### src/rtl/regfile_wb_ctrl_pkg.sv
// Shared widths and defaults for the register-file writeback controller.
package regfile_wb_ctrl_pkg;

    localparam int REG_ADDR_W    = 5;
    localparam int XLEN          = 32;
    localparam int DEPTH_DEFAULT = 4;

    typedef struct packed {
        logic [REG_ADDR_W-1:0] rd;
        logic [XLEN-1:0]       data;
    } wb_req_t;

endpackage

### src/rtl/wb_tag_fifo.sv
// In-order FIFO of destination-register tags for loads outstanding in the cache.
// Exposes every slot with a valid bit so the parent can compare against all pending tags.
module wb_tag_fifo
    import regfile_wb_ctrl_pkg::*;
#(
    parameter int DEPTH = DEPTH_DEFAULT,
    parameter int CW    = $clog2(DEPTH + 1)
) (
    input  logic                                CLK,
    input  logic                                RST,
    input  logic                                push,
    input  logic [REG_ADDR_W-1:0]               push_tag,
    input  logic                                pop,
    output logic [REG_ADDR_W-1:0]               head_tag,
    output logic [CW-1:0]                       count,
    output logic [DEPTH-1:0]                    entry_valid,
    output logic [DEPTH-1:0][REG_ADDR_W-1:0]    entry_tag
);

    localparam int PW = (DEPTH > 1) ? $clog2(DEPTH) : 1;

    logic [PW-1:0]         rd_ptr_reg;
    logic [PW-1:0]         wr_ptr_reg;
    logic [CW-1:0]         count_reg;
    logic [REG_ADDR_W-1:0] tag_mem [DEPTH];

    // DEPTH is a power of two, so natural pointer overflow is the modulo wrap.
    always_ff @(posedge CLK or negedge RST) begin
        if (!RST) begin
            rd_ptr_reg <= '0;
            wr_ptr_reg <= '0;
            count_reg  <= '0;
        end else begin
            if (push)
                wr_ptr_reg <= wr_ptr_reg + 1'b1;
            if (pop)
                rd_ptr_reg <= rd_ptr_reg + 1'b1;
            case ({push, pop})
                2'b10:   count_reg <= count_reg + 1'b1;
                2'b01:   count_reg <= count_reg - 1'b1;
                default: count_reg <= count_reg;
            endcase
        end
    end

    // Tag storage needs no reset: slots outside the valid window are masked.
    always_ff @(posedge CLK) begin
        if (push)
            tag_mem[wr_ptr_reg] <= push_tag;
    end

    generate
        for (genvar gi = 0; gi < DEPTH; gi++) begin : g_slot
            logic [PW-1:0] offs;
            assign offs            = PW'(gi) - rd_ptr_reg;
            assign entry_valid[gi] = (CW'(offs) < count_reg);
            assign entry_tag[gi]   = tag_mem[gi];
        end
    endgenerate

    assign head_tag = tag_mem[rd_ptr_reg];
    assign count    = count_reg;

endmodule

### src/rtl/regfile_wb_ctrl.sv
// Register-file write-port arbiter: load returns beat ALU results, ALU writes to a
// register with a load in flight are held off, and the chosen write is registered.
module regfile_wb_ctrl
    import regfile_wb_ctrl_pkg::*;
#(
    parameter int DEPTH = DEPTH_DEFAULT
) (
    input  logic                  CLK,
    input  logic                  RST,
    input  logic                  alu_valid,
    input  logic [REG_ADDR_W-1:0] alu_rd,
    input  logic [XLEN-1:0]       alu_data,
    output logic                  alu_ready,
    input  logic                  ld_issue,
    input  logic [REG_ADDR_W-1:0] ld_issue_rd,
    output logic                  ld_issue_ready,
    input  logic                  ld_ret_valid,
    input  logic [XLEN-1:0]       ld_ret_data,
    input  logic [REG_ADDR_W-1:0] rs1,
    input  logic [REG_ADDR_W-1:0] rs2,
    output logic                  busy1,
    output logic                  busy2,
    output logic [REG_ADDR_W-1:0] A3,
    output logic [XLEN-1:0]       WD3,
    output logic                  WE3,
    output logic                  err
);

    localparam int CW = $clog2(DEPTH + 1);

    logic [REG_ADDR_W-1:0]            head_tag;
    logic [CW-1:0]                    count;
    logic [DEPTH-1:0]                 entry_valid;
    logic [DEPTH-1:0][REG_ADDR_W-1:0] entry_tag;
    logic [DEPTH-1:0]                 match1;
    logic [DEPTH-1:0]                 match2;
    logic [DEPTH-1:0]                 match_alu;

    logic    q_full;
    logic    q_empty;
    logic    do_pop;
    logic    do_push;
    logic    alu_acc;
    wb_req_t wb_next;

    wb_tag_fifo #(.DEPTH(DEPTH), .CW(CW)) u_fifo (
        .CLK         (CLK),
        .RST         (RST),
        .push        (do_push),
        .push_tag    (ld_issue_rd),
        .pop         (do_pop),
        .head_tag    (head_tag),
        .count       (count),
        .entry_valid (entry_valid),
        .entry_tag   (entry_tag)
    );

    generate
        for (genvar gi = 0; gi < DEPTH; gi++) begin : g_cmp
            assign match1[gi]    = entry_valid[gi] && (entry_tag[gi] == rs1);
            assign match2[gi]    = entry_valid[gi] && (entry_tag[gi] == rs2);
            assign match_alu[gi] = entry_valid[gi] && (entry_tag[gi] == alu_rd);
        end
    endgenerate

    assign busy1 = (|match1) && (rs1 != '0);
    assign busy2 = (|match2) && (rs2 != '0);

    assign q_full         = (count == CW'(DEPTH));
    assign q_empty        = (count == '0);
    assign ld_issue_ready = (count < CW'(DEPTH));

    // A full queue can still take an issue when the head retires in the same cycle.
    assign do_pop    = ld_ret_valid && !q_empty;
    assign do_push   = ld_issue && (!q_full || do_pop);
    assign alu_ready = !ld_ret_valid && !(|match_alu);
    assign alu_acc   = alu_valid && alu_ready;

    always_comb begin
        wb_next.rd   = alu_rd;
        wb_next.data = alu_data;
        if (do_pop) begin
            wb_next.rd   = head_tag;
            wb_next.data = ld_ret_data;
        end
    end

    always_ff @(posedge CLK or negedge RST) begin
        if (!RST) begin
            WE3 <= 1'b0;
            A3  <= '0;
            WD3 <= '0;
            err <= 1'b0;
        end else begin
            WE3 <= 1'b0;
            if (do_pop || alu_acc) begin
                A3  <= wb_next.rd;
                WD3 <= wb_next.data;
                WE3 <= (wb_next.rd != '0);
            end
            if ((ld_issue && q_full && !do_pop) || (ld_ret_valid && q_empty))
                err <= 1'b1;
        end
    end

endmodule
### config.mk
export PLATFORM = ihp-sg13g2
export DESIGN_NAME = regfile_wb_ctrl
export DESIGN_NICKNAME = d
export VERILOG_FILES = /design/src/rtl/regfile_wb_ctrl_pkg.sv /design/src/rtl/wb_tag_fifo.sv /design/src/rtl/regfile_wb_ctrl.sv
export SDC_FILE = /design/constraint.sdc
export NUM_CORES = 1
export LEC_CHECK = 0
export BUFFER_PORTS_ARGS = -buffer_cell sg13g2_buf_2
export CAP_MARGIN = 20
export CORE_ASPECT_RATIO = 1.25
export CORE_MARGIN = 20
export CORE_UTILIZATION = 30
export CTS_BUF_LIST = sg13g2_buf_4 sg13g2_buf_8
export CTS_CLUSTER_SIZE = 8
export DETAILED_ROUTE_END_ITERATION = 7
export GPL_TIMING_DRIVEN = 0
export PLACE_DENSITY = 0.52
export RECOVER_POWER = 50
export SLEW_MARGIN = 20
export SYNTH_ARGS = -nofsm -noshare
export SYNTH_HDL_FRONTEND = slang
export SYNTH_SLANG_ARGS = --single-unit
### constraint.sdc
create_clock -name CLK -period 1.7 [get_ports CLK]
set_input_delay 0.17 -clock CLK [delete_from_list [all_inputs] [get_ports CLK]]
set_output_delay 0.17 -clock CLK [all_outputs]
set_load 0.1 [all_outputs]
==> results of run 1 <==
-- how the worst max path moves through the flow --
stage | from | end | slack (ns) | depth (start not counted)
finish | u_fifo.rd_ptr_reg[0] | alu_ready | 0.11 | 8
CTS | u_fifo.count[1] | busy1 | -0.04 | 10
floorplan | u_fifo.rd_ptr_reg[0] | alu_ready | -0.03 | 5
global placement | u_fifo.count[0] | WD3[8] | 0.13 | 9
detailed placement | u_fifo.count[1] | WD3[1] | -0.64 | 12
global route | u_fifo.count[1] | busy2 | -0.0006 | 9
-- timing repair --
action	4_1_cts	5_1_grt
setup endpoints to repair	37	33
pin swaps	9	14
setup buffers	4	7
resized for setup	31	21
-- worst max-delay path, delay by kind of cell, from the launching register on --
family | cells | cell delay [ns]
AOI/OAI and AO/OA | 3 | 0.36
buffers and inverters | 3 | 0.41
DFF | 1 | 0.20
and+or+nand+nor | 2 | 0.20
-- cells by family (layout without fill, tap and decap cells) --
group                  after synthesis  count (layout)
XOR/XNOR                            65              65
flip-flops                          66              66
multiplexers                        99              99
other                                1              20
buffers and inverters               63             236
AND/OR/NAND/NOR                     56              56
AO/OA/AOI/OAI                       29              29
-- where the power goes --
group,internal (mW),switching [mW]
Sequential,3.15,0.196
Combinational,1.89,3.07
Clock,0.751,0.481
-- layout by cell type, fill, tap and decap left out, drive strengths merged --
master	count
buf	213
mux2	94
dfrbpq	66
xnor2	41
xor2	24
inv	23
tiehi	20
a21oi	13
nand3	10
o21ai	9
nor3	9
nor2	8
nor4	8
nand2	6
nand4	5
mux4	5
a221oi	3
nor2b	3
a22oi	2
a21o	2
nand2b	2
and2	2
or2	1
nand3b	1
and4	1
-- cell type report --
cell class / instances / area share, %
Inverter: 9 / 0.564
Sequential cell: 66 / 33.6
Clock buffer: 17 / 4.15
Timing Repair Buffer: 145 / 14.7
Clock inverter: 14 / 0.789
Tie cell: 20 / 1.50
Buffer: 51 / 5.62
Multi-Input combinational cell: 249 / 39.1
-- routing by layer --
| layer | global-route usage, % | share of wire (%) |
|---|---|---|
| Metal5 | 0 | 0.034 |
| Metal4 | 0 | 0.88 |
| Metal3 | 10.0 | 48 |
| Metal2 | 14.2 | 51 |
==> reports/results.txt, run 1 <==
Peak per-stage delay on the critical path: 0.21 ns. The floorplan die width is 182 um, and the share of cell area taken by muxes after synthesis is 25.1%. Dividing the final minimum period by the clock period gives 93.4%. In the synthesized netlist, the number of instances is 379. Based on the critical path, the design can be clocked at up to 630 MHz.

The simple-gate share of the synthesized area works out to 7.12%. Using the TritonRoute via totals, the vias-per-cell ratio works out to 5.64. The setup check on the worst reg-to-reg path leaves a slack of 0.14 ns. Global placement routability congestion: 0.578. In the post-synthesis netlist, the biggest area contributors are sg13g2_dfrbpq_1 43%, sg13g2_mux2_1 23%, sg13g2_xnor2_1 7.9%. After synthesis, the largest family of logic cells by area is multiplexers.

Fill cells in the final layout number 1560. The maximum clock skew at final layout came out at 0.00810 ns. Entering global routing, the biggest net connects 17 pins. For the number of nets at the end of the flow, the log shows 648. The synthesized design devotes to its leading area cell type 42.8% of total area. At the worst endpoint, the required time is 1.53 ns.

The run gives 82.2% as the headroom to the max-slew limit. Initial core utilization: 30.7%. The min-delay analysis places its worst path in the category input pin to flip-flop.

The highest fanout seen on the critical path works out to 8. For this run, the leading register cell type out of synthesis is sg13g2_dfrbpq_1. The mean instance size in the synthesized netlist is 19.9 sq um, and the max-slew violation count is 0. The logs give 1.42 ns for the arrival time at the worst endpoint and 0.00887 sq mm for the standard cell area after detailed placement. The pre-CTS setup slack is -0.640 ns. The floorplan step defined a die boundary enclosing 0.0395 sq mm. The checks that failed: fanout limit. For the via total after detailed routing, the log shows 3219. The total number of placement rows is 46, and the total power density per cell area is 988 mW/mm^2. In this run the deepest clock path goes through 2 buffers. The tools report the master cell of the clock root buffer as sg13g2_buf_8.

The clock-pin transition on the worst setup and hold timing paths was 0.03 ns; the worst setup margin was 0.113 ns. Number of antenna violations at the first check in global routing: 0. The tap cell count came out at 0.

For hold timing, the worst endpoint is u_fifo.tag_mem[1][3]. VDD sags by at most 6.54 mV. Clock latency on the worst-skew pair, taken at its later pin, is 0.23 ns.

The number of port buffers came out at 115. The startpoint identified for the worst register-to-register timing path is u_fifo.count[1]. In the synthesized netlist, the cells that appear most often are 94 x sg13g2_mux2_1, 66 x sg13g2_dfrbpq_1, 41 x sg13g2_xnor2_1.

The number of max-fanout violations in the final report came out at 1. In this design, the critical path's most frequently occurring cell is sg13g2_buf_8. The iteration-0 DRC count of the detailed router came out at 112.

At the pin with the least slew margin, the transition time is 0.447 ns. Once placement completed, the tool counted placed cells totaling 532. Wires add up to 17.4 mm.

With fillers left out, the area of the finished cells amounts to 0.00965 sq mm. The number of flip-flops under the largest register name works out to 32. Adding up every negative setup slack in the final design gives 0 ns.

Via count of the first global-routing pass: 3425. The I/O pin count was 132. For this design the static power due to leakage is 996 nW.

The total number of yosys warnings is 1, and the die height is 217 um. Counting I/O delays and the setup requirement, the final critical path takes 1.59 ns. Summing the sequential cell areas from Yosys gives 42.8% of the chip area. The flow ran to the end, but the final reports show violations.

After Yosys synthesis, XOR and XNOR cells account for 12.5% of the synthesized area. The netlist area before placement was 0.00755 sq mm. In the final layout, the registers with the most flip-flops are WD3: 32 flops, u_fifo.tag_mem: 20 flops, A3: 5 flops. The overall track demand over capacity in global routing was 5.95%; the depth of the worst hold-timing path was 2.

The synthesized netlist devotes 4.06% of its cell area to compound gates. The run gives 33 as the count of cell types in the netlist. Counting flops per register, the top entry is WD3. TritonCTS built the clock tree. After synthesis the netlist holds a flip-flop and latch count of 66. The tools report the post-route antenna net violation count as 0.

For the area occupied by multi-input gates, the log shows 0.00377 sq mm. The number of antenna diodes was 0. Summed over all layers, the global routing overflow is 0. The logs give 0 for the reported max-cap violation count and 66 for the number of sinks on the clock net. The post-route netlist has 25.7% of its cells at a drive strength greater than 1. The worst register-to-register path ends at WD3[16].

The detailed-routing iteration count for the pre-antenna-repair pass is 4, and the final standard cell count with taps included and fillers excluded is 571. STA classifies the critical path endpoint as an output port. Power comes to 9.54 mW. The floorplan core area was 0.0246 sq mm; the area added between synthesis and finish was 27.9%. The routed length on Metal3 was 8.37 mm.

The critical path is of the flip-flop to output port type. The synthesized design spends more area on one cell type than any other, namely sg13g2_dfrbpq_1. The wire length on Metal2 was 8.92 mm.

Setup repair after global routing could not meet its margin everywhere. The share of the core filled with cells in the final layout was 39.2%. The H-tree generated during clock tree synthesis spans 4 levels.

The number of cells traversed by the worst register-to-register path came out at 13. Across the whole layout, storage elements account for 0.00324 sq mm. Buffers inserted during clock tree synthesis total 17. In the post-synthesis netlist, the cell with the most instances is sg13g2_mux2_1.

The first global-routing pass estimated 25.9 mm of wire. The HPWL after detailed placement is 14.0 mm. Setup violations remaining at the end of the flow were counted as 0. The number of design rule violations left after detail routing was 0. After clock tree synthesis, the flow added hold-fix buffers numbering 0. Dividing the detail-routed wire length by the instance count gives 30.6 um. Final hold analysis gives a worst-case slack of 0.157 ns. The worst setup path is launched from a flip-flop. The logs give 0 for the number of hold-slack violations in the final timing report and 154 um for the Metal4 routed wirelength.

Among all stages on the critical path, the largest delay is contributed by sg13g2_a221oi_1. Walking the worst path, the cells encountered are buf_8 -> buf_4 -> nor2b_1 -> a21oi_2 -> and2_2 -> o21ai_1 -> a221oi_1 -> buf_8. Worst min-delay path startpoint: ld_issue_rd[3].
Note: power is estimated with default switching activity, not from simulation.
==> run 2, diff against run 1 <==
ABC_AREA = 1   (was not set)
==> run 2 against run 1 <==
  * The flow still finishes with violations (fanout limit)
  * Via count up 23%
  * Clock power about the same
  * Routed wire length up 16%
  * Combinational power down 11%
  * Final cell count up 29%
  * Sequential power down 4%
  * Register-to-register slack worse by 0.02 ns
  * Count of clock-buffer cells in the layout unchanged
  * Non-clock buffer count up 14
  * Global-route usage up 0.60 points
  * Critical path depth up 8
  * Area after synthesis up 5.8%
  * Critical path type is now flip-flop to flip-flop
  * Largest power group unchanged
==> reports/results.txt, run 2 <==
The endpoint class of the critical path was a flip-flop (was an output port). The tools report the global routing Metal3 resource utilization as 10.4% (was 10.0%). The CTS buffer count is 17 (unchanged). For the count of cell types in the netlist, the log shows 28 (was 33). The level count of the clock H-tree is 4 (unchanged).

The post-synthesis register bit count is 66 (unchanged), and the overall track demand over capacity in global routing is 6.54% (was 5.95%). The reported max-cap violation count was 0 (unchanged). The area added between synthesis and finish was 25.0% (was 27.9%); the fraction of Metal4 tracks used by global routing was 0.305% (was 0%). The run gives 47 (was 46) as the total number of placement rows. The logs give 1715 (was 1560) for the number of fill cells and 66 (unchanged) for the number of sinks on the clock net. The tools report the number of max-fanout violations in the final report as 1 (unchanged). The total number of yosys warnings was 1 (unchanged); the initial core utilization was 30.9% (was 30.7%). The gate count of the mapped netlist is 535 (was 379), and the number of port buffers is 116 (was 115). Floorplan die width: 186 um (was 182 um).

The highest fanout seen on the critical path works out to 8 (unchanged). Via count of the first global-routing pass: 4126 (was 3425). The master cell of the clock root buffer is sg13g2_buf_8 (unchanged). The static power due to leakage came out at 1040 nW (was 996 nW). Register with the most flip-flops: WD3 (unchanged).

Final wirelength: 20.2 mm (was 17.4 mm). The number of flip-flops under the largest register name works out to 32 (unchanged). The iteration-0 DRC count of the detailed router came out at 152 (was 112). Kind of critical path: flip-flop to flip-flop (was flip-flop to output port). The logs give -0.472 ns (was -0.640 ns) for the pre-CTS setup slack and 0.121 ns (was 0.113 ns) for the worst setup margin. The class of the tightest hold or removal check is input pin to flip-flop (unchanged). For the arrival time at the worst endpoint, the log shows 1.69 ns (was 1.42 ns). The fraction of final layout cells with drive strength greater than 1 is 24.0% (was 25.7%). The logs give 0.23 ns (about the same) for the clock latency at the later pin of the worst-skew pair and 0 (unchanged) for the number of design rule violations left after detail routing. The tools report the total die area as 0.0414 sq mm (was 0.0395 sq mm). For the number of hold-slack violations in the final timing report, the log shows 0 (unchanged).

The logs give 0 (unchanged) for the max-slew violation count and 736 (was 571) for the final standard cell count with taps included and fillers excluded. The run gives 0 (unchanged) as the number of antenna diodes. Layer with the highest usage after global routing: Metal2 (unchanged). TritonCTS built the clock tree.

List of most frequent post-synthesis cells: 119 x sg13g2_nand2_1, 66 x sg13g2_dfrbpq_1, 54 x sg13g2_nand3_1 (was 94 x sg13g2_mux2_1, 66 x sg13g2_dfrbpq_1, 41 x sg13g2_xnor2_1). Global placement routability congestion: 0.505 (was 0.578). Violations in the final reports: fanout limit (unchanged). The tools report the startpoint kind of the worst setup timing path as a flip-flop (unchanged).

The run gives 0 (unchanged) as the post-route antenna net violation count. The die height is 222 um (was 217 um). For the standard cell area after detailed placement, the log shows 0.00939 sq mm (was 0.00887 sq mm).

The cell taking the most area after synthesis was sg13g2_dfrbpq_1 (unchanged). The number of cells traversed by the worst register-to-register path was 16 (was 13); the post-route cell area was 0.00998 sq mm (was 0.00965 sq mm). The final critical-path required period works out to 1.58 ns (was 1.59 ns). The worst vdd rail ir drop came out at 11.0 mV (was 6.54 mV). Share of the core filled with cells in the final layout: 38.6% (was 39.2%). The pin slew with the least headroom to its limit was 0.456 ns (was 0.447 ns); the I/O pin count was 132 (unchanged). For the tap cell count, the log shows 0 (unchanged). The portion of the clock cycle consumed by the worst path in the final layout came out at 92.9% (was 93.4%). The number of failing setup endpoints in the final timing report was 0 (unchanged). Largest registers: WD3: 32 flops, u_fifo.tag_mem: 20 flops, A3: 5 flops (unchanged). The top cell type's share of synthesized area is 40.5% (was 42.8%), and the clock-pin transition on the worst setup and hold timing paths is 0.03 ns (about the same). The mean instance size in the synthesized netlist works out to 14.9 sq um (was 19.9 sq um). The final worst hold slack came out at 0.152 ns (was 0.157 ns). Number of nets at the end of the flow: 813 (was 648). The run finished, with violations left. Setup repair after global routing left no endpoint under its margin. The logs give 700 (was 532) for the number of placed cells counting well taps and 1.81 ns (was 1.53 ns) for the critical path data required time. The routed via count divided by cell count was 5.39 (was 5.64). Dominant cell by count in the synthesized netlist: sg13g2_nand2_1 (was sg13g2_mux2_1). The run gives 8.86 mW (was 9.54 mW) as the sum of internal, switching and leakage power.

The run gives 16.1% (was 14.2%) as the routing usage on Metal2. The aggregate negative setup slack was 0 ns (unchanged). The logs give 3970 (was 3219) for the via total after detailed routing and 29.5 mm (was 25.9 mm) for the global-route wire length before repair. The tools report the maximum clock skew at final layout as 0.00396 ns (was 0.00810 ns).

Synth area leaders: sg13g2_dfrbpq_1 40%, sg13g2_nand2_1 11%, sg13g2_mux2_1 7.3% (was sg13g2_dfrbpq_1 43%, sg13g2_mux2_1 23%, sg13g2_xnor2_1 7.9%). Most used cells in the layout excluding fill and tap cells: 119 x sg13g2_nand2_1, 113 x sg13g2_buf_2, 76 x sg13g2_buf_1 (was 94 x sg13g2_mux2_1, 91 x sg13g2_buf_1, 87 x sg13g2_buf_2). Fraction of the yosys area taken by sequential cells: 40.5% (was 42.8%).

The main flop type after synthesis is sg13g2_dfrbpq_1 (unchanged). The netlist area before placement was 0.00799 sq mm (was 0.00755 sq mm). The average wire length per cell after detail routing works out to 27.4 um (was 30.6 um). The number of antenna violations at the first check in global routing is 0 (unchanged), and the post-cts hold buffer count is 0 (unchanged). The run gives 0.0258 sq mm (was 0.0246 sq mm) as the floorplan core area. Most common cell after layout, fill and taps aside: sg13g2_nand2_1 (was sg13g2_mux2_1). The detailed-routing iteration count for the pre-antenna-repair pass is 4 (unchanged), and the maximum clock frequency is 634 MHz (was 630 MHz).

The remaining global-route overflow is 0 (unchanged), and the headroom to the max-slew limit is 81.8% (was 82.2%). The pin count of the biggest net entering global routing was 17 (unchanged). The depth of the worst hold-timing path is 3 (was 2).

The total power density per cell area is 887 mW/mm^2 (was 988 mW/mm^2), and the total half-perimeter wirelength after legalization and detailed placement is 16.5 mm (was 14.0 mm). The buffer levels on the longest clock path was 2 (unchanged).
-- run 2: changes by cell type after synthesis, sizes merged, moves of 4 or more --
cell and change:
xnor2 -8, nor4 -6, o21ai +21, nand3 +44, nor2 +21, nand2b +4
mux2 -62, mux4 -5, nand2 +121, inv +19, a21oi -7, buf +5
xor2 +10
-- run 2: layout make-up --
class / count / area, sq um / area share, %
Clock inverter: 14 / 76.2 / 0.763
Inverter: 28 / 160 / 1.60
Clock buffer: 17 / 401 / 4.02
Tie cell: 20 / 145 / 1.45
Timing Repair Buffer: 151 / 1370 / 13.7
Sequential cell: 66 / 3240 / 32.4
Buffer: 59 / 666 / 6.67
Multi-Input combinational cell: 381 / 3930 / 39.4
-- run 2: path summary, 6_finish.rpt --
path	from	endpoint	slack [ns]
setup / recovery	u_fifo.rd_ptr_reg[0]	WD3[29]	0.12
hold / removal	ld_issue	err	0.15
setup reg to reg	u_fifo.rd_ptr_reg[0]	WD3[29]	0.12
hold reg to reg	WD3[7]	WD3[7]	0.29
max in group asynchronous	RST	u_fifo.rd_ptr_reg[0]	0.50
min in group asynchronous	RST	WD3[23]	0.30
-- run 2: logic make-up after synthesis --
group	synth area share (%)
xor+xnor	12.2
other cells	0.0909
flops	40.5
buf+inv	10.4
compound gates	4.63
mux	7.27
simple gates	24.9
-- run 2: report_power, final --
| group | internal, mW | switching [mW] |
|---|---|---|
| clock network | 0.751 | 0.468 |
| registers | 3.02 | 0.189 |
| logic | 1.42 | 3.00 |
| total | 5.20 | 3.66 |
-- run 2: metal layers --
metal,up-vias,wire (um)
Metal1,2126,-
Metal2,1782,10700
Metal3,60,8950
Metal4,2,532
Metal5,-,1
-- run 2: timing repair --
action | 4_1_cts | 5_1_grt
setup endpoints to repair | 39 | 28
setup buffers | 2 | 3
gates resized for setup | 20 | 17
pin swaps | 2 | 3
-- run 2: critical path, stage by stage (launching register included) --
cell and delay [ns]:
sg13g2_dfrbpq_2 0.20, sg13g2_buf_8 0.08, sg13g2_buf_8 0.09, sg13g2_nor2_2 0.10, sg13g2_nand2_2 0.07, sg13g2_nand2_2 0.07
sg13g2_nand2_1 0.07, sg13g2_nor2_2 0.06, sg13g2_nor2b_2 0.04, sg13g2_nand3_1 0.06, sg13g2_buf_2 0.09, sg13g2_buf_8 0.07
sg13g2_buf_4 0.10, sg13g2_buf_4 0.10, sg13g2_buf_4 0.11, sg13g2_nand3_1 0.08, sg13g2_nand2_1 0.05
==> run 3, diff against run 2 <==
CORE_UTILIZATION = 55   (was 30)
PLACE_DENSITY = 0.85   (was 0.52)
==> run 3 against run 2 <==
  * The run still ends with fanout limit unresolved
  * Combinational power increased by 2%
  * Count of clock-buffer cells in the layout unchanged
  * Hold slack worse by 0.11 ns
  * Highest routed layer is now Metal4
  * Critical path depth is 6 lower
  * Setup slack worse by 0.030 ns
  * Global-route usage grew 3.5 points
  * Critical path type is now flip-flop to output port
  * Core utilization increased by 34 points
==> reports/results.txt, run 3 (synthesis gave the netlist of run 2 again) <==
The clock-pin transition on the worst setup and hold timing paths came out at 0.04 ns (was 0.03 ns). The number of design rule violations left after detail routing is 0 (unchanged). Worst min-delay path startpoint: ld_issue (unchanged).

The tools report the global placement routability congestion as 0.562 (was 0.505). The class of the tightest hold or removal check is input pin to flip-flop (unchanged). The final standard cell count with taps included and fillers excluded was 735 (was 736); the total power density per cell area was 895 mW/mm^2 (was 887 mW/mm^2). The routed via count divided by cell count was 5.87 (was 5.39). The register with the most flip-flops was WD3 (unchanged). The via total after detailed routing came out at 4318 (was 3970).

The level count of the clock H-tree came out at 4 (unchanged). For the number of antenna violations at the first check in global routing, the log shows 0 (unchanged). The number of placed cells counting well taps was 699 (was 700); the headroom to the max-slew limit was 82.2% (was 81.8%). The portion of the clock cycle consumed by the worst path in the final layout was 94.6% (was 92.9%). Remaining global-route overflow: 0 (unchanged). The run gives 0.0399 ns (was 0.152 ns) as the final worst hold slack. Maximum clock skew at final layout: 0.00344 ns (was 0.00396 ns). The pin count of the biggest net entering global routing was 17 (unchanged). The master cell of the clock root buffer was sg13g2_buf_4 (was sg13g2_buf_8). The final critical-path required period was 1.61 ns (was 1.58 ns). The floorplan die width works out to 148 um (was 186 um). The share of the core filled with cells in the final layout was 72.4% (was 38.6%). The endpoint class of the critical path was an output port (was a flip-flop).

TritonCTS built the clock tree. The reported max-cap violation count came out at 0 (unchanged). Number of hold-slack violations in the final timing report: 0 (unchanged). For the total half-perimeter wirelength after legalization and detailed placement, the log shows 15.5 mm (was 16.5 mm).

The tools report the number of nets at the end of the flow as 812 (was 813). The tools report the startpoint kind of the worst setup timing path as a flip-flop (unchanged). The launch point of the worst path was u_fifo.rd_ptr_reg[0] (unchanged).

Largest registers: WD3: 32 flops, u_fifo.tag_mem: 20 flops, A3: 5 flops (unchanged). The global-route wire length before repair is 28.9 mm (was 29.5 mm), and the initial core utilization is 57.8% (was 30.9%). Violations in the final reports: fanout limit (unchanged). The final wirelength is 19.4 mm (was 20.2 mm), and the number of max-fanout violations in the final report is 1 (unchanged). The tools report the total die area as 0.0258 sq mm (was 0.0414 sq mm). The worst vdd rail ir drop was 16.1 mV (was 11.0 mV). The number of sinks on the clock net is 66 (unchanged). Number of flip-flops under the largest register name: 32 (unchanged). Most common cell after layout, fill and taps aside: sg13g2_nand2_1 (unchanged).

The area added between synthesis and finish works out to 25.3% (was 25.0%). The logs give -0.381 ns (was -0.472 ns) for the pre-CTS setup slack and 0.0100 sq mm (was 0.00998 sq mm) for the post-route cell area. The run finished, with violations left. Worst setup margin: 0.0913 ns (was 0.121 ns). The kind of critical path was flip-flop to output port (was flip-flop to flip-flop). The number of antenna diodes was 0 (unchanged). The critical path data required time came out at 1.53 ns (was 1.81 ns). For the buffer levels on the longest clock path, the log shows 2 (unchanged). For the number of failing setup endpoints in the final timing report, the log shows 0 (unchanged). The run gives 1.44 ns (was 1.69 ns) as the arrival time at the worst endpoint. The I/O pin count was 132 (unchanged); the standard cell area after detailed placement was 0.00939 sq mm (about the same). The via count of the first global-routing pass is 4126 (unchanged), and the total number of placement rows is 34 (was 47).

The floorplan core area is 0.0138 sq mm (was 0.0258 sq mm). Most used cells in the layout excluding fill and tap cells: 119 x sg13g2_nand2_1, 114 x sg13g2_buf_2, 73 x sg13g2_buf_1 (was 119 x sg13g2_nand2_1, 113 x sg13g2_buf_2, 76 x sg13g2_buf_1). The tools report the clock latency at the later pin of the worst-skew pair as 0.34 ns (was 0.23 ns). The die height is 175 um (was 222 um), and the maximum clock frequency is 622 MHz (was 634 MHz). The run gives 0 ns (unchanged) as the aggregate negative setup slack. The highest fanout seen on the critical path came out at 8 (unchanged).

The static power due to leakage was 310 nW (was 1040 nW); the average wire length per cell after detail routing was 26.3 um (was 27.4 um). The number of port buffers works out to 116 (unchanged). The post-cts hold buffer count came out at 0 (unchanged). The fraction of final layout cells with drive strength greater than 1 is 24.5% (was 24.0%), and the overall track demand over capacity in global routing is 10.1% (was 6.54%).

For the tap cell count, the log shows 0 (unchanged). The post-route antenna net violation count was 0 (unchanged). The iteration-0 DRC count of the detailed router is 239 (was 152). The sum of internal, switching and leakage power is 8.96 mW (was 8.86 mW). The CTS buffer count came out at 17 (unchanged). The pin slew with the least headroom to its limit is 0.447 ns (was 0.456 ns), and the max-slew violation count is 0 (unchanged). Worst flop-to-flop path startpoint: u_fifo.rd_ptr_reg[1] (was u_fifo.rd_ptr_reg[0]). The detailed-routing iteration count for the pre-antenna-repair pass was 4 (unchanged).
==> run 3: repair_timing <==
item / CTS / global route
setup endpoints to repair: 39 / 29
setup buffers: 1 / 3
cloned: 0 / 0
gates resized for setup: 19 / 21
pin swaps: 2 / 7
==> run 3: layer usage <==
layer	vias up	part of all wire, %	global-route usage [%]	routed length (um)
Metal2	2020	52	26.9	9980
Metal1	2128	-	-	-
Metal5	-	0	0	0
Metal3	170	42	14.4	8120
Metal4	0	6.4	0.622	1250
==> run 3: power by group <==
part	switching [mW]	internal, mW
logic	3.04	1.46
clock network	0.487	0.734
registers	0.214	3.02
==> run 3: cell type report <==
type | instances | area (sq um)
inverters | 28 | 160
repair buffers | 150 | 1390
multi-input cells | 381 | 3940
clock buffers | 17 | 392
tie cells | 20 | 145
fillers | 662 | 3810
flip-flops and latches | 66 | 3240
plain buffers | 59 | 671
clock inverters | 14 | 76.2
==> run 3: worst paths after layout <==
kind | endpoint | slack [ns] | depth (start not counted)
setup / recovery | busy1 | 0.09 | 10
hold / removal | err | 0.04 | 3
setup reg to reg | WD3[12] | 0.09 | 16
hold reg to reg | WD3[7] | 0.29 | 2
max in group asynchronous | WD3[5] | 0.71 | 5
min in group asynchronous | WD3[23] | 0.15 | 2
==> run 3: worst max-delay path, stage by stage, from the launching register on <==
cell and delay [ns]:
sg13g2_dfrbpq_2 0.21, sg13g2_buf_8 0.08, sg13g2_buf_16 0.07, sg13g2_nand2_2 0.07, sg13g2_nor2_2 0.07, sg13g2_nor2_2 0.06, sg13g2_nor3_2 0.07, sg13g2_nand4_1 0.11
sg13g2_and2_1 0.11, sg13g2_a22oi_1 0.12, sg13g2_buf_8 0.14
